**src/rtl/lsu_pkg.sv**
```systemverilog
// Load/store unit shared definitions.
// Access encodings, FSM states, lane masks and legality check.
package lsu_pkg;

  localparam logic [2:0] F3_B  = 3'b000;
  localparam logic [2:0] F3_H  = 3'b001;
  localparam logic [2:0] F3_W  = 3'b010;
  localparam logic [2:0] F3_BU = 3'b100;
  localparam logic [2:0] F3_HU = 3'b101;

  localparam logic [3:0] BE_NONE = 4'b0000;
  localparam logic [3:0] BE_LO   = 4'b0011;
  localparam logic [3:0] BE_HI   = 4'b1100;
  localparam logic [3:0] BE_ALL  = 4'b1111;

  localparam int DEF_TIMEOUT = 16;

  typedef enum logic [1:0] {
    S_IDLE,
    S_REQ,
    S_DONE
  } lsu_state_t;

  function automatic logic access_legal(
    input logic       rd,
    input logic       wr,
    input logic [2:0] f3,
    input logic [1:0] off
  );
    logic ok;
    ok = 1'b0;
    if (rd ^ wr) begin
      case (f3)
        F3_B:    ok = 1'b1;
        F3_BU:   ok = rd;
        F3_H:    ok = ~off[0];
        F3_HU:   ok = rd & ~off[0];
        F3_W:    ok = (off == 2'b00);
        default: ok = 1'b0;
      endcase
    end
    return ok;
  endfunction

endpackage

```
**src/rtl/lsu_align.sv**
```systemverilog
// Lane steering for the load/store unit.
// Store replication and byte enables, load lane pick and extension.
module lsu_align
  import lsu_pkg::*;
(
  input  logic        we_i,
  input  logic [2:0]  st_f3_i,
  input  logic [1:0]  st_off_i,
  input  logic [31:0] wdata_i,
  output logic [3:0]  be_o,
  output logic [31:0] wdata_o,
  input  logic [2:0]  ld_f3_i,
  input  logic [1:0]  ld_off_i,
  input  logic [31:0] rdata_i,
  output logic [31:0] rdata_o
);

  logic [31:0] shifted;
  logic [7:0]  b;
  logic [15:0] h;

  always_comb begin
    be_o    = BE_NONE;
    wdata_o = wdata_i;
    if (we_i) begin
      unique case (1'b1)
        st_f3_i == F3_B: begin
          be_o    = 4'b0001 << st_off_i;
          wdata_o = {4{wdata_i[7:0]}};
        end
        st_f3_i == F3_H: begin
          be_o    = st_off_i[1] ? BE_HI : BE_LO;
          wdata_o = {2{wdata_i[15:0]}};
        end
        default: be_o = BE_ALL;
      endcase
    end
  end

  assign shifted = rdata_i >> {ld_off_i, 3'b000};
  assign b       = shifted[7:0];
  assign h       = ld_off_i[1] ? rdata_i[31:16] : rdata_i[15:0];

  always_comb begin
    rdata_o = rdata_i;
    unique case (1'b1)
      ld_f3_i == F3_B:  rdata_o = {{24{b[7]}}, b};
      ld_f3_i == F3_BU: rdata_o = {24'b0, b};
      ld_f3_i == F3_H:  rdata_o = {{16{h[15]}}, h};
      ld_f3_i == F3_HU: rdata_o = {16'b0, h};
      default:          rdata_o = rdata_i;
    endcase
  end

endmodule

```
**src/rtl/load_store_unit.sv**
```systemverilog
// MEM-stage load/store unit: one outstanding word access,
// stalls the pipeline until ack, faults on illegal or timed-out access.
module load_store_unit
  import lsu_pkg::*;
#(
  parameter int N       = 32,
  parameter int M       = 32,
  parameter int TIMEOUT = DEF_TIMEOUT
) (
  input  logic         clk,
  input  logic         reset_n,
  input  logic         mem_read,
  input  logic         mem_write,
  input  logic [2:0]   funct3,
  input  logic [N-1:0] adr,
  input  logic [M-1:0] wdata,
  output logic [M-1:0] rdata,
  output logic         stall,
  output logic         fault,
  output logic         mem_req,
  output logic         mem_we,
  output logic [N-1:0] mem_adr,
  output logic [3:0]   mem_be,
  output logic [M-1:0] mem_wdata,
  input  logic [M-1:0] mem_rdata,
  input  logic         mem_ack
);

  localparam int CW = $clog2(TIMEOUT + 1);

  lsu_state_t  state_q;
  logic        req_q;
  logic        we_q;
  logic        fault_q;
  logic [2:0]  f3_q;
  logic [1:0]  off_q;
  logic [N-1:0] adr_q;
  logic [3:0]  be_q;
  logic [M-1:0] wdata_q;
  logic [M-1:0] rdata_q;
  logic [CW-1:0] cnt_q;

  logic        idle;
  logic        legal;
  logic        start;
  logic [3:0]  st_be;
  logic [M-1:0] st_wdata;
  logic [M-1:0] ld_data;

  assign idle  = (state_q == S_IDLE);
  assign legal = access_legal(mem_read, mem_write, funct3, adr[1:0]);
  // A timeout fault cycle lets the pipeline advance before retrying.
  assign start = idle & legal & ~fault_q;

  assign stall = reset_n & (start | (state_q == S_REQ));
  assign fault = reset_n &
                 (fault_q | (idle & (mem_read | mem_write) & ~legal));

  lsu_align u_align (
    .we_i     (mem_write),
    .st_f3_i  (funct3),
    .st_off_i (adr[1:0]),
    .wdata_i  (wdata),
    .be_o     (st_be),
    .wdata_o  (st_wdata),
    .ld_f3_i  (f3_q),
    .ld_off_i (off_q),
    .rdata_i  (mem_rdata),
    .rdata_o  (ld_data)
  );

  always_ff @(posedge clk or negedge reset_n) begin
    if (!reset_n) begin
      state_q <= S_IDLE;
      req_q   <= 1'b0;
      we_q    <= 1'b0;
      fault_q <= 1'b0;
      f3_q    <= 3'b0;
      off_q   <= 2'b0;
      adr_q   <= '0;
      be_q    <= BE_NONE;
      wdata_q <= '0;
      rdata_q <= '0;
      cnt_q   <= '0;
    end else begin
      fault_q <= 1'b0;
      unique case (state_q)
        S_IDLE: begin
          if (start) begin
            state_q <= S_REQ;
            req_q   <= 1'b1;
            we_q    <= mem_write;
            f3_q    <= funct3;
            off_q   <= adr[1:0];
            adr_q   <= adr >> 2;
            be_q    <= st_be;
            wdata_q <= st_wdata;
            cnt_q   <= '0;
          end
        end
        S_REQ: begin
          if (mem_ack) begin
            state_q <= S_DONE;
            req_q   <= 1'b0;
            if (!we_q) rdata_q <= ld_data;
          end else if (cnt_q == CW'(TIMEOUT - 1)) begin
            state_q <= S_IDLE;
            req_q   <= 1'b0;
            fault_q <= 1'b1;
            cnt_q   <= '0;
          end else begin
            cnt_q <= cnt_q + CW'(1);
          end
        end
        S_DONE:  state_q <= S_IDLE;
        default: state_q <= S_IDLE;
      endcase
    end
  end

  assign mem_req   = req_q;
  assign mem_we    = we_q;
  assign mem_adr   = adr_q;
  assign mem_be    = be_q;
  assign mem_wdata = wdata_q;
  assign rdata     = rdata_q;

endmodule

```
**config.mk**
```make
export PLATFORM = asap7
export DESIGN_NAME = load_store_unit
export DESIGN_NICKNAME = d
export VERILOG_FILES = /design/src/rtl/lsu_pkg.sv /design/src/rtl/lsu_align.sv /design/src/rtl/load_store_unit.sv
export SDC_FILE = /design/constraint.sdc
export NUM_CORES = 1
export LEC_CHECK = 0
export ABC_AREA = 1
export BUFFER_PORTS_ARGS = -buffer_cell BUFx3_ASAP7_75t_R
export CAP_MARGIN = 10
export CORE_UTILIZATION = 45
export CORNER = WC
export CTS_BUF_LIST = BUFx4_ASAP7_75t_R
export CTS_CLUSTER_DIAMETER = 40
export CTS_CLUSTER_SIZE = 16
export DETAILED_ROUTE_END_ITERATION = 12
export GPL_TIMING_DRIVEN = 0
export PLACE_DENSITY_LB_ADDON = 0.12
export SYNTH_ARGS = -nofsm -noshare
export SYNTH_HDL_FRONTEND = slang
export SYNTH_SLANG_ARGS = --single-unit
```
**constraint.sdc**
```tcl
# times in ps, capacitances in fF
create_clock -name clk -period 360 [get_ports clk]
set_input_delay 36 -clock clk [delete_from_list [all_inputs] [get_ports clk]]
set_output_delay 36 -clock clk [all_outputs]
set_load 5 [all_outputs]
```
**asap7_excerpts/config.mk**
```make
# Excerpt of asap7/config.mk
# The design's config.mk overrides what is set with ?=.
export DONT_USE_CELLS          = *x1p*_ASAP7* *xp*_ASAP7*
export DONT_USE_CELLS          += SDF* ICG*
export PLACE_DENSITY ?= 0.60
export MIN_ROUTING_LAYER       ?= M2
export MIN_CLK_ROUTING_LAYER   ?= M4
export MAX_ROUTING_LAYER       ?= M7
```
**asap7_excerpts/tech.lef**
```lef
# Excerpt of asap7/lef/asap7_tech_1x_201209.lef
LAYER M2
  TYPE ROUTING ;
  DIRECTION HORIZONTAL ;
  WIDTH 0.018 ;
  PITCH 0.045 0.036 ;
END M2
LAYER M3
  TYPE ROUTING ;
  DIRECTION VERTICAL ;
  PITCH 0.036 ;
  WIDTH 0.018 ;
END M3
LAYER M4
  TYPE ROUTING ;
  DIRECTION HORIZONTAL ;
  PITCH 0.048 ;
  WIDTH 0.024 ;
END M4
LAYER M5
  TYPE ROUTING ;
  DIRECTION VERTICAL ;
  PITCH 0.048 ;
  WIDTH 0.024 ;
END M5
LAYER M6
  TYPE ROUTING ;
  DIRECTION HORIZONTAL ;
  PITCH 0.064 ;
  WIDTH 0.032 ;
END M6
LAYER M7
  TYPE ROUTING ;
  DIRECTION VERTICAL ;
  PITCH 0.064 ;
  WIDTH 0.032 ;
  TYPE ROUTING ;
  DIRECTION VERTICAL ;
END M7
# Excerpt of asap7/lef/asap7sc7p5t_28_R_1x_220121a.lef
SITE asap7sc7p5t
  CLASS CORE ;
  SIZE 0.054 BY 0.270 ;
END asap7sc7p5t
```
**asap7_excerpts/setRC.tcl**
```tcl
# Excerpt of asap7/setRC.tcl
# kohm/um and fF/um, for estimates until the routed wires are extracted.
set_layer_rc -layer M2 -resistance 4.62311E-02 -capacitance 1.84542E-01
set_layer_rc -layer M3 -resistance 3.63251E-02 -capacitance 1.53955E-01
set_layer_rc -layer M4 -resistance 2.03083E-02 -capacitance 1.89434E-01
set_layer_rc -layer M5 -resistance 1.93005E-02 -capacitance 1.71593E-01
set_layer_rc -layer M6 -resistance 1.18619E-02 -capacitance 1.76146E-01
set_layer_rc -layer M7 -resistance 1.25311E-02 -capacitance 1.47030E-01
set_wire_rc -signal -resistance 3.23151E-02 -capacitance 1.73323E-01
set_wire_rc -clock -resistance 5.13971E-02 -capacitance 1.44549E-01
```
**asap7_excerpts/cells.lib**
```liberty
/* Excerpt of the cell library that the flow read, with its values unchanged. It holds, for a
   selection of cell families, the type with the most instances after synthesis of the first run.
   Some cells of the worst setup path after layout of the first run are included. Delay tables are
   given for some arcs of that path, cut to the rows and columns near its slews and loads. Units and
   nominal conditions, the same in each file, are given once. Everything else is left out. */
/* asap7/lib/NLDM/asap7sc7p5t_AO_RVT_SS_nldm_211120.lib.gz */
library (asap7sc7p5t_AO_RVT_SS_nldm_211120) {
  delay_model : table_lookup;
  capacitive_load_unit (1,ff);
  leakage_power_unit : "1pW";
  time_unit : "1ps";
  voltage_unit : "1V";
  nom_temperature : 100;
  nom_voltage : 0.63;
  operating_conditions (PVT_0P63V_100C) {
    process : 1;
    temperature : 100;
    voltage : 0.63;
  }
  cell (AOI21x1_ASAP7_75t_R) {
    area : 0.11664;
    leakage_power () {
      value : 1808.77;
    }
    pin (Y) {
      direction : output;
      function : "(!A1 * !B) + (!A2 * !B)";
    }
    pin (A1) {
      direction : input;
      capacitance : 1.02945;
    }
    pin (A2) {
      direction : input;
      capacitance : 0.885352;
    }
    pin (B) {
      direction : input;
      capacitance : 1.06635;
    }
  }
}
/* asap7/lib/NLDM/asap7sc7p5t_INVBUF_RVT_SS_nldm_220122.lib.gz */
library (asap7sc7p5t_INVBUF_RVT_SS_nldm_211120) {
  lu_table_template (delay_template_7x7_x1) {
    variable_1 : input_net_transition;
    variable_2 : total_output_net_capacitance;
  }
  cell (BUFx6f_ASAP7_75t_R) {
    area : 0.1458;
    pin (Y) {
      direction : output;
      function : "A";
      timing () {
        related_pin : "A";
        timing_sense : positive_unate;
        timing_type : combinational;
        cell_fall (delay_template_7x7_x1) {
          index_1 ("10, 20, 40, 80");
          index_2 ("2.88, 5.76");
          values ( \
            "25.3251, 28.6431", \
            "28.8082, 32.1925", \
            "35.6888, 39.0962", \
            "45.8207, 49.4843" \
          );
        }
      }
    }
    pin (A) {
      direction : input;
      capacitance : 1.11924;
    }
  }
  cell (INVx1_ASAP7_75t_R) {
    area : 0.04374;
    leakage_power () {
      value : 707.158;
    }
    pin (Y) {
      direction : output;
      function : "!A";
    }
    pin (A) {
      direction : input;
      capacitance : 0.578766;
    }
  }
  cell (INVx4_ASAP7_75t_R) {
    area : 0.08748;
    pin (Y) {
      direction : output;
      function : "!A";
      timing () {
        related_pin : "A";
        timing_sense : negative_unate;
        timing_type : combinational;
        cell_rise (delay_template_7x7_x1) {
          index_1 ("10, 20");
          index_2 ("2.88, 5.76, 11.52");
          values ( \
            "11.1185, 15.8046, 25.1258", \
            "14.5135, 19.4828, 28.7898" \
          );
        }
      }
    }
    pin (A) {
      direction : input;
      capacitance : 2.17094;
    }
  }
}
/* asap7/lib/NLDM/asap7sc7p5t_OA_RVT_SS_nldm_211120.lib.gz */
library (asap7sc7p5t_OA_RVT_SS_nldm_211120) {
  lu_table_template (delay_template_7x7_x1) {
    variable_1 : input_net_transition;
    variable_2 : total_output_net_capacitance;
  }
  cell (OA21x2_ASAP7_75t_R) {
    area : 0.10206;
    pin (Y) {
      direction : output;
      function : "(A1 * B) + (A2 * B)";
      timing () {
        related_pin : "A1";
        timing_sense : positive_unate;
        timing_type : combinational;
        cell_fall (delay_template_7x7_x1) {
          index_1 ("5, 10, 20");
          index_2 ("1.44, 2.88");
          values ( \
            "36.3496, 41.6444", \
            "37.5927, 42.8843", \
            "39.8877, 45.1951" \
          );
        }
      }
    }
    pin (A1) {
      direction : input;
      capacitance : 0.513005;
    }
    pin (A2) {
      direction : input;
      capacitance : 0.542924;
    }
    pin (B) {
      direction : input;
      capacitance : 0.531608;
    }
  }
  cell (OAI21x1_ASAP7_75t_R) {
    area : 0.11664;
    leakage_power () {
      value : 1909.21;
    }
    pin (Y) {
      direction : output;
      function : "(!A1 * !A2) + (!B)";
    }
    pin (A1) {
      direction : input;
      capacitance : 1.02824;
    }
    pin (A2) {
      direction : input;
      capacitance : 0.874367;
    }
    pin (B) {
      direction : input;
      capacitance : 1.16756;
    }
  }
}
/* asap7/lib/NLDM/asap7sc7p5t_SEQ_RVT_SS_nldm_220123.lib */
library (asap7sc7p5t_SEQ_RVT_SS_nldm_220123) {
  lu_table_template (delay_template_7x7) {
    variable_1 : input_net_transition;
    variable_2 : total_output_net_capacitance;
  }
  cell (DFFASRHQNx1_ASAP7_75t_R) {
    area : 0.37908;
    leakage_power () {
      value : 4004.39;
    }
    pin (QN) {
      direction : output;
      function : "IQN";
      timing () {
        related_pin : "CLK";
        timing_sense : non_unate;
        timing_type : rising_edge;
        cell_fall (delay_template_7x7) {
          index_1 ("10, 20, 40");
          index_2 ("1.44, 2.88");
          values ( \
            "91.5516, 105.75", \
            "95.2297, 109.433", \
            "102.134, 116.347" \
          );
        }
      }
    }
    pin (CLK) {
      direction : input;
      capacitance : 0.433982;
    }
    pin (D) {
      direction : input;
      capacitance : 0.527811;
    }
    pin (RESETN) {
      direction : input;
      capacitance : 0.704025;
    }
    pin (SETN) {
      direction : input;
      capacitance : 1.02641;
    }
    ff (IQN,IQNN) {
      clear : "!SETN";
      clocked_on : "CLK";
      next_state : "!D";
      preset : "!RESETN";
    }
  }
}
/* asap7/lib/NLDM/asap7sc7p5t_SIMPLE_RVT_SS_nldm_211120.lib.gz */
library (asap7sc7p5t_SIMPLE_RVT_SS_nldm_211120) {
  lu_table_template (delay_template_7x7_x1) {
    variable_1 : input_net_transition;
    variable_2 : total_output_net_capacitance;
  }
  cell (AND3x4_ASAP7_75t_R) {
    area : 0.20412;
    pin (Y) {
      direction : output;
      function : "(A * B * C)";
      timing () {
        related_pin : "C";
        timing_sense : positive_unate;
        timing_type : combinational;
        cell_fall (delay_template_7x7_x1) {
          index_1 ("40, 80");
          index_2 ("2.88, 5.76");
          values ( \
            "53.8225, 59.1968", \
            "67.8946, 73.3061" \
          );
        }
      }
    }
    pin (A) {
      direction : input;
      capacitance : 0.929651;
    }
    pin (B) {
      direction : input;
      capacitance : 0.88764;
    }
    pin (C) {
      direction : input;
      capacitance : 0.919501;
    }
  }
  cell (NAND2x1_ASAP7_75t_R) {
    area : 0.08748;
    leakage_power () {
      value : 1019.9;
    }
    pin (Y) {
      direction : output;
      function : "(!A) + (!B)";
    }
    pin (A) {
      direction : input;
      capacitance : 0.924899;
    }
    pin (B) {
      direction : input;
      capacitance : 0.924444;
    }
  }
  cell (NOR3x2_ASAP7_75t_R) {
    area : 0.2916;
    pin (Y) {
      direction : output;
      function : "(!A * !B * !C)";
      timing () {
        related_pin : "A";
        timing_sense : negative_unate;
        timing_type : combinational;
        cell_fall (delay_template_7x7_x1) {
          index_1 ("10, 20");
          index_2 ("1.44, 2.88");
          values ( \
            "13.9111, 17.6525", \
            "17.4619, 21.2991" \
          );
        }
      }
    }
    pin (A) {
      direction : input;
      capacitance : 2.50344;
    }
    pin (B) {
      direction : input;
      capacitance : 2.43679;
    }
    pin (C) {
      direction : input;
      capacitance : 2.24021;
    }
  }
}
```
# Use of the excerpt's cells after synthesis of the first run

Cells by type:

| cell                          | number | area of all instances (sq um) |
|---|---|---|
| INVx1                         | 141    | 6.167 |
| DFFASRHQNx1                   | 113    | 42.836 |
| NAND2x1                       | 106    | 9.273 |
| OAI21x1                       | 82     | 9.564 |
| AOI21x1                       | 70     | 8.165 |
| OA21x2                        | 12     | 1.225 |
| BUFx6f                        | 6      | 0.875 |
| NOR3x2                        | 1      | 0.292 |
| types not in the excerpt (23) | 184    | 18.852 |
| all cells                     | 715    | 97.249 |

# Worst setup path after layout of the first run, arc by arc

Loads are pin plus wire capacitance. Wire resistance can move a delay away from a plain table lookup.

Path type: register to output
Launch clock arrival: 106.6 ps

Arcs:

| cell        | pins    | transitions | input wire delay (ps) | input slew (ps) | fanout | output load (fF) | arc delay (ps) | arrival at the output (ps) |
|---|---|---|---|---|---|---|---|---|
| DFFASRHQNx1 | CLK->QN | rise->fall  | 0.0                   | 32.4            | 2      | 1.59             | 100.9          | 207.5 |
| AND3x4      | C->Y    | fall->fall  | 0.1                   | 46.3            | 2      | 2.95             | 56.1           | 263.7 |
| INVx4       | A->Y    | fall->rise  | 0.3                   | 19.0            | 1      | 2.57             | 13.6           | 277.6 |
| NOR3x2      | A->Y    | rise->fall  | 0.2                   | 14.6            | 2      | 2.62             | 18.5           | 296.2 |
| BUFx6f      | A->Y    | fall->fall  | 0.6                   | 34.3            | 2      | 1.33             | 31.9           | 328.7 |
| OA21x2      | A1->Y   | fall->fall  | 0.1                   | 10.2            | 1      | 1.33             | 37.2           | 365.9 |
| BUFx6f      | A->Y    | fall->fall  | 0.1                   | 17.1            | 1      | 5.17             | 30.3           | 396.4 |

Arrival time: 396.8 ps
Data required time: 324.0 ps
Setup slack: -72.8 ps

==> results.toml, run 1 <==
[placement]
port_buffers = 204
routabilityCongestion = 0.573
hpwl_um = 1810
dpl_cell_area_um2 = 124

[clock_network]
cts-root-buf = "BUFx4"
clk_latency_ps = 107
cts.sinks = 113
cts_buffers = 17
htree_num_levels = 4
clk_pin_slew_ps = 33
cts_tree = "built"
clk_path_buf_depth = 2

[cells_and_area]
fill_cells = 1224
nNetsFinal = 1360
multi_input_area_um2 = 44.6
syn_to_final_growth_pct = 46.9
stdcell_area_um2 = 143
ff_latch_area_um2 = 42.8
final_core_util_pct = 66.9
final_layout_size_suffix_gt1_share_pct = 45.3
n_antenna_cell = 0

[timing]
tns_ps = -2537
final-hold-violation-count = 0
skew_ps = 7.51
slew_viol_final = 0
finalCritPeriodShare_pct = 120
fin_ws_ps = -72.8
fmax_mhz = 2310
slew_headroom_pct = 35.0
worst_pin_slew_ps = 208
rsz0062_at_grt = "true"
setup_viol = 89
min_period_ps = 433

[synth]
synth.avg_cell_area_um2 = 0.136
syn_inst = 715
syn_area_um2 = 97.2
synthDistinctLibCells = 31
yosysWarnings = 1
ys_seq_area_share_pct = 44.0
ys_ff_latch = 113

[routing]
detailroute.via_count = 8116
routed_wl_um = 2460
ant_nets = 0
route.detailed.drc = 0
drt-pass1-iter-count = 4
drt_iter0_markers = 105
viasPerCell = 5.90
avgRoutedWirePerCell_um = 1.79

[worst_setup_path]
timing.critical_path.from_type = "flip-flop"
r2r-start = "state_q[0]"
cp_common_cell = "BUFx6f"
path_class = "flip-flop to output pin"
worst-path-buf-inv = 3
crit_slowest_cell = "DFFASRHQNx1"
path_cells = "AND3x4 > INVx4 > NOR3x2 > BUFx6f > OA21x2 > BUFx6f"
crit_arrival_ps = 397
slowest_delay_ps = 101
crit_family = "flip-flops"
end_kind = "output pin"
required_ps = 324
critPathMaxFanout = 2
ff2ff_setup_slack_ps = -45
cp-startpoint = "state_q[0]"

[min_path]
hp-class = "primary input to flip-flop"
min_from = "adr[5]"

[job]
drv_cap = 0

[outcome]
status = "finished with violations"
violations = "setup timing"

[power]
cellLeakagePower_nw = 1520
peakVddDrop_uv = 3910
power_density_mw_per_mm2 = 10800
p_total_w = 0.00154

[global_route]
grt_pass1_vias = 7927
overflow = 0
grt_start_max_net_pins = 48
grt_pass1_wl_um = 3940
track_usage_pct = 11.0

[floorplan]
dieArea_um2 = 279
die-width_um = 16.7
start_util_pct = 45.6
ios = 208
rows = 54
die_height_um = 16.7
core_area_um2 = 213
## layer usage
layer  up-vias  track usage [%]  routed length (um)
M6           0                0                   0
M5           0             2.99                  93
M7           -                0                   0
M4         135             3.59                 228
M1        3188                -                   -
M2        4313             24.4                 900
M3         480             22.8                1240
## synthesized netlist by cell type (all sizes together)
cell type / instances / area [um^2]
INV: 142 / 6.24
AND2: 63 / 5.51
OAI22: 8 / 1.17
AND3: 6 / 0.525
XOR2: 1 / 0.160
NAND2: 113 / 10.3
TIEHI: 1 / 0.0437
DFFASRHQN: 113 / 42.8
OA21: 12 / 1.22
OAI21: 82 / 9.56
XNOR2: 1 / 0.160
AO21: 20 / 1.75
OR3: 1 / 0.0875
NAND3: 1 / 0.160
TIELO: 1 / 0.0437
NOR2: 20 / 1.92
BUF: 38 / 3.85
NOR3: 2 / 0.452
OR2: 1 / 0.117
AOI22: 10 / 1.46
AOI21: 70 / 8.16
AOI211: 8 / 1.40
OA211: 1 / 0.117
## cells in the final DEF (no fill, tap or decap), drive strengths merged
| cell type | n |
|---|---|
| OAI21 | 82 |
| DFFASRHQN | 113 |
| OR2 | 1 |
| INV | 155 |
| AND3 | 6 |
| BUF | 464 |
| OA211 | 1 |
| AO21 | 20 |
| NAND3 | 1 |
| AOI211 | 8 |
| OR3 | 1 |
| TIELO | 2 |
| TIEHI | 113 |
| OA21 | 12 |
| NOR3 | 2 |
| AND2 | 63 |
| OAI22 | 8 |
| XOR2 | 1 |
| AOI22 | 10 |
| XNOR2 | 1 |
| AOI21 | 70 |
| NAND2 | 114 |
| NOR2 | 20 |
## area by class of cell
cell class	count	share of cell area [%]
Multi-Input combinational cell	421	31.2
Sequential cell	113	30.0
Timing Repair Buffer	408	23.6
Inverter	142	4.43
Tie cell	115	3.52
Buffer	38	3.13
Tap cell	108	2.20
Clock buffer	18	1.29
Clock inverter	13	0.643
## where the power goes
part           switching [W]  total (W)  internal [W]
combinational       0.000487   0.000838      0.000350
sequential         0.0000726   0.000509      0.000437
clock               0.000114   0.000194     0.0000800
## worst min-delay path, stage by stage
cell and delay (ps):
BUFx2 23, BUFx3 24, BUFx2 27, NAND2x1 17
OAI21x1 12
## flip-flops by register name (all words and copies together) (netlist names), 2 cells and up
name / count
cnt_q: 5
mem_adr: 30
state_q: 2
f3_q: 3
rdata: 32
mem_wdata: 32
off_q: 2
mem_be: 4
## path summary, 6_finish.rpt
path | endpoint | cells past startpoint
max | stall | 6
min | mem_adr[3] | 5
max reg2reg | rdata[30] | 9
min reg2reg | f3_q[2] | 1
max in group asynchronous | mem_adr[15] | 4
min in group asynchronous | mem_wdata[12] | 4
## cell families (layout without fill, tap and decap cells)
kind of cell,after synthesis,count (layout),synth area share [%]
AOI/OAI and AO/OA,211,211,25.5
xor gates and xnor gates,2,2,0.330
buffers and inverters,180,619,10.4
DFF,113,113,44.0
other,2,115,0.0900
and+or+nand+nor,207,208,19.6
## metrics by stage
step / hold WS, ps / cells / setup slack (ps)
after floorplan: 7.75 / 828 / -10.9
after global placement: 69.9 / 1140 / -118
after detailed placement: 54.4 / 1142 / -55.3
after CTS: 0.811 / 1365 / -78.1
after global routing: 0.00659 / 1376 / -90.7
final: 6.29 / 1376 / -72.8
## what timing repair did
action | CTS | global route
pin swaps | 4 | 0
hold buffers | 175 | 10
cloned | 2 | 0
setup endpoints to repair | 94 | 93
setup buffers | 15 | 1
gates resized for setup | 27 | 2
hold endpoints to repair | 142 | 10
Note: power is estimated with default switching activity, not from simulation.
==> run 2: changes to the inputs <==
--- a/config.mk
+++ b/config.mk
@@ -7,7 +7,6 @@
 export LEC_CHECK = 0
 export ABC_AREA = 1
 export BUFFER_PORTS_ARGS = -buffer_cell BUFx3_ASAP7_75t_R
-export CAP_MARGIN = 10
 export CORE_UTILIZATION = 45
 export CORNER = WC
 export CTS_BUF_LIST = BUFx4_ASAP7_75t_R
@@ -15,7 +14,7 @@
 export CTS_CLUSTER_SIZE = 16
 export DETAILED_ROUTE_END_ITERATION = 12
 export GPL_TIMING_DRIVEN = 0
-export PLACE_DENSITY_LB_ADDON = 0.12
+export PLACE_DENSITY = 0.79
 export SYNTH_ARGS = -nofsm -noshare
 export SYNTH_HDL_FRONTEND = slang
 export SYNTH_SLANG_ARGS = --single-unit
==> run 2 against run 1 <==
Effect of this change:
- the run still ends with setup timing unresolved
- global-route usage increased by 0.21 points
- non-clock buffer count is 48 higher
- clock power increased by 12%
- flip-flop and latch count unchanged
- die area unchanged
- largest cell class unchanged
==> results.toml, run 2 (synthesis results as in run 1) <==
[power]
power_density_mw_per_mm2 = 10700
p_comb_share_pct = 54.3
peakVddDrop_uv = 4380
cellLeakagePower_nw = 1700
power_frac_seq_pct = 32.1
switchingPower_w = 0.000709
p_clk_share_pct = 13.6
switching_share_pct = 44.4
power.internal_w = 0.000886

[routing]
drt_iter0_markers = 205
viasPerCell = 6.09
route.detailed.drc = 0
avgRoutedWirePerCell_um = 1.93
drt-pass1-iter-count = 4
detailroute.via_count = 8676
ant_nets = 0
routed_wl_um = 2750

[timing]
fin_ws_ps = -81.4
slew_viol_final = 0
min_period_ps = 441
setup_viol = 96
rsz0062_at_grt = "true"
fmax_mhz = 2270
slew_headroom_pct = 24.4
final-hold-violation-count = 0
tns_ps = -5175
hold_slack_ps = 5.76
finalCritPeriodShare_pct = 123
skew_ps = 9.13
worst_pin_slew_ps = 242

[outcome]
violations = "setup timing"
status = "finished with violations"

[floorplan]
start_util_pct = 45.6
die_height_um = 16.7
rows = 54
core_area_um2 = 213
dieArea_um2 = 279
ios = 208
die-width_um = 16.7

[cells_and_area]
stdcell_area_um2 = 149
layout_common_cells = "BUFx2 (239), BUFx3 (217), INVx1 (138)"
final_common_cell = "BUFx2"
final_layout_size_suffix_gt1_share_pct = 47.9
syn_to_final_growth_pct = 53.7
n_antenna_cell = 0
nNetsFinal = 1408
final_core_util_pct = 70.0

[clock_network]
cts.sinks = 113
clk_path_buf_depth = 2
cts-root-buf = "BUFx4"
clk_pin_slew_ps = 36
cts_tree = "built"
cts_buffers = 17
clk_latency_ps = 110
htree_num_levels = 4

[job]
drv_cap = 0

[placement]
hpwl_um = 1780
dpl_cell_area_um2 = 124
port_buffers = 204
pre_cts_slack_ps = -52.7
routabilityCongestion = 0.586

[worst_setup_path]
crit_arrival_ps = 405
critPathMaxFanout = 2
end_kind = "output pin"
path_class = "flip-flop to output pin"
required_ps = 324
timing.critical_path.from_type = "flip-flop"

[global_route]
grt_pass1_vias = 8100
grt_start_max_net_pins = 47
grt_pass1_wl_um = 4020
track_usage_pct = 11.2
overflow = 0

[min_path]
hp-class = "primary input to flip-flop"
==> run 2: per-stage QoR <==
| step | power (W) | cells |
|---|---|---|
| final | 0.00160 | 1425 |
| after global placement | 0.00131 | 1140 |
| after detailed placement | 0.00132 | 1142 |
| after global routing | 0.00165 | 1425 |
| after CTS | 0.00157 | 1380 |
| after floorplan | 0.00107 | 828 |
==> run 2: power groups by stage <==
stage               Clock (W)  Combinational (W)  Sequential (W)
detailed placement          0           0.000799        0.000517
CTS                  0.000218           0.000841        0.000511
global placement            0           0.000791        0.000518
global route         0.000228           0.000903        0.000518
floorplan                   0           0.000563        0.000506
finish               0.000217           0.000867        0.000512
==> run 2: worst max-delay path, cell delays in order (launching register included) <==
cell and delay (ps):
DFFASRHQNx1 103, AND3x4 57, INVx4 14, NOR3x2 19
BUFx6f 33, OA21x2 37, BUFx6f 31
==> run 2: per-layer routing <==
metal	part of all wire (%)	up-vias	global-route usage (%)	wire length [um]
M1	-	3285	-	-
M2	32	4598	24.1	880
M3	51	672	22.8	1400
M4	13	121	4.91	360
M5	3.8	0	3.14	103
M6	0	0	0	0
M7	0	-	0	0
==> run 2: final timing paths <==
check / to / slack (ps) / depth (start not counted) / from
worst max-delay path: stall / -81 / 6 / state_q[0]
min in group asynchronous: rdata[14] / 15 / 3 / reset_n
worst min register to register: f3_q[2] / 81 / 1 / f3_q[2]
worst min-delay path: mem_adr[24] / 6 / 5 / adr[26]
worst max register to register: mem_wdata[3] / -74 / 10 / state_q[0]
max in group asynchronous: cnt_q[1] / 191 / 4 / reset_n
==> run 2: area by class of cell <==
cell class | count | area (um^2)
Clock buffer | 17 | 1.74
Timing Repair Buffer | 457 | 38.5
Clock inverter | 15 | 1.39
Inverter | 142 | 6.33
Buffer | 37 | 5.44
Tap cell | 108 | 3.15
Sequential cell | 113 | 42.8
Fill cell | 965 | 63.9
Multi-Input combinational cell | 421 | 45.1
Tie cell | 115 | 5.03
==> run 2: repair_timing <==
item,in CTS,in global routing
cloned,4,4
hold buffers,187,31
setup endpoints to repair,94,107
hold endpoints to repair,138,33
pin swaps,4,3
resized for setup,30,44
setup buffers,15,11
==> run 3: changes to the inputs <==
--- a/config.mk
+++ b/config.mk
@@ -14,7 +14,7 @@
 export CTS_CLUSTER_SIZE = 16
 export DETAILED_ROUTE_END_ITERATION = 12
 export GPL_TIMING_DRIVEN = 0
-export PLACE_DENSITY = 0.79
+export PLACE_DENSITY = 0.76
 export SYNTH_ARGS = -nofsm -noshare
 export SYNTH_HDL_FRONTEND = slang
 export SYNTH_SLANG_ARGS = --single-unit
==> constraint.sdc (replaced) <==
# times in ps, capacitances in fF
create_clock -name clk -period 470 [get_ports clk]
set_input_delay 47 -clock clk [delete_from_list [all_inputs] [get_ports clk]]
set_output_delay 47 -clock clk [all_outputs]
set_load 5 [all_outputs]
==> run 3 against run 2 <==
Effect of this change:
- flip-flop and latch count is the same
- the run now ends clean
- clock skew shrank 1.7 ps
- die area is the same
- critical path type unchanged
- wire length shrank 11%
- critical endpoint unchanged
- sequential power shrank 24%
- combinational power shrank 27%
- total power shrank 27%
- worst setup slack gained 100 ps
==> results.toml, run 3 (synthesis results as in run 1) <==
[cells_and_area]
final_common_cell = "BUFx3"
layout_common_cells = "BUFx3 (212), BUFx2 (194), INVx1 (140)"
fill_cells = 1100
n_antenna_cell = 0
stdcell_area_um2 = 140
nNetsFinal = 1333
syn_to_final_growth_pct = 43.6
final_layout_size_suffix_gt1_share_pct = 43.8
fin_cells = 1348

[routing]
avgRoutedWirePerCell_um = 1.82
routed_wl_um = 2450
detailroute.via_count = 8021
route.detailed.drc = 0
drt_iter0_markers = 107
ant_nets = 0
drt-pass1-iter-count = 4
viasPerCell = 5.95

[clock_network]
cts_tree = "built"
clk_path_buf_depth = 2
cts_buffers = 17
cts-root-buf = "BUFx4"
htree_num_levels = 4
cts.sinks = 113
clk_pin_slew_ps = 30
clk_latency_ps = 106

[worst_setup_path]
end_kind = "output pin"
critPathMaxFanout = 6
required_ps = 423
timing.critical_path.from_type = "flip-flop"
path_class = "flip-flop to output pin"
crit_arrival_ps = 403

[timing]
rsz0062_at_grt = "false"
skew_ps = 7.39
hold_slack_ps = 7.04
final-hold-violation-count = 0
slew_headroom_pct = 19.2
finalCritPeriodShare_pct = 95.6
worst_pin_slew_ps = 259
setup_viol = 0
slew_viol_final = 0
min_period_ps = 450
tns_ps = 0
fmax_mhz = 2220

[floorplan]
core_area_um2 = 213
rows = 54
die-width_um = 16.7
dieArea_um2 = 279
die_height_um = 16.7
ios = 208
start_util_pct = 45.6

[global_route]
grt_pass1_wl_um = 3890
grt_start_max_net_pins = 44
overflow = 0
grt_pass1_vias = 7859
track_usage_pct = 10.8

[placement]
routabilityCongestion = 0.573
hpwl_um = 1780
port_buffers = 204
dp.cells = 1142
dpl_cell_area_um2 = 124

[job]
drv_cap = 0

[min_path]
hp-class = "primary input to flip-flop"

[power]
cellLeakagePower_nw = 1460
peakVddDrop_uv = 3190
power_density_mw_per_mm2 = 8340
p_total_w = 0.00117

[outcome]
status = "finished, final reports clean"
[run 3: changes by cell type in the layout (fill, tap and decap cells not counted), sizes merged]
cell	before	now
BUF	511	439
INV	157	153
NAND2	114	113
[run 3: power breakdown]
part           internal (W)  switching, W
Combinational      0.000260      0.000370
Sequential         0.000334     0.0000565
Clock             0.0000609     0.0000820
[run 3: final timing paths]
path | cells past startpoint | slack, ps | end | startpoint
max in group asynchronous | 4 | 328 | rdata[31] | reset_n
worst max-delay path | 6 | 20 | stall | state_q[0]
worst min-delay path | 4 | 7 | rdata[9] | mem_rdata[9]
worst min register to register | 1 | 79 | f3_q[2] | f3_q[2]
min in group asynchronous | 4 | 11 | mem_wdata[7] | reset_n
worst max register to register | 8 | 45 | rdata[31] | state_q[0]
[run 3: area by class of cell]
class	count	area, um^2	area share, %
Multi-Input combinational cell	420	44.4	31.8
Tap cell	108	3.15	2.26
Clock buffer	19	1.94	1.39
Buffer	38	3.91	2.80
Clock inverter	11	0.642	0.459
Sequential cell	113	42.8	30.7
Tie cell	115	5.03	3.60
Timing Repair Buffer	382	31.5	22.6
Inverter	142	6.27	4.49
[run 3: worst max-delay path: stages, from the launching register on]
cell and delay, ps:
DFFASRHQNx1 100, AND3x4 56, INVx3 15, NOR3x2 19, BUFx6f 34, OA21x2 38, BUFx4f 34
[run 3: per-stage QoR]
step	util, %	setup slack (ps)
2_1_floorplan	-	72.4
3_3_place_gp	57.7	-12.2
3_5_place_dp	58.1	21.1
4_1_cts	64.9	5.17
5_1_grt	65.4	0.835
6_report	65.4	20.5
[run 3: what timing repair did]
action / 4_1_cts / 5_1_grt
endpoints found under the hold margin: 133 / 6
setup endpoints to repair: 1 / 1
setup buffers: 4 / 7
hold buffers: 159 / 6
resized for setup: 4 / 3
pin swaps: 1 / 1
[run 3: metal layers]
layer  track usage (%)  wire length (um)
M4                4.16               251
M7                   0                 0
M3                21.4              1200
M6                   0                 0
M5                4.04               132
M2                23.6               862
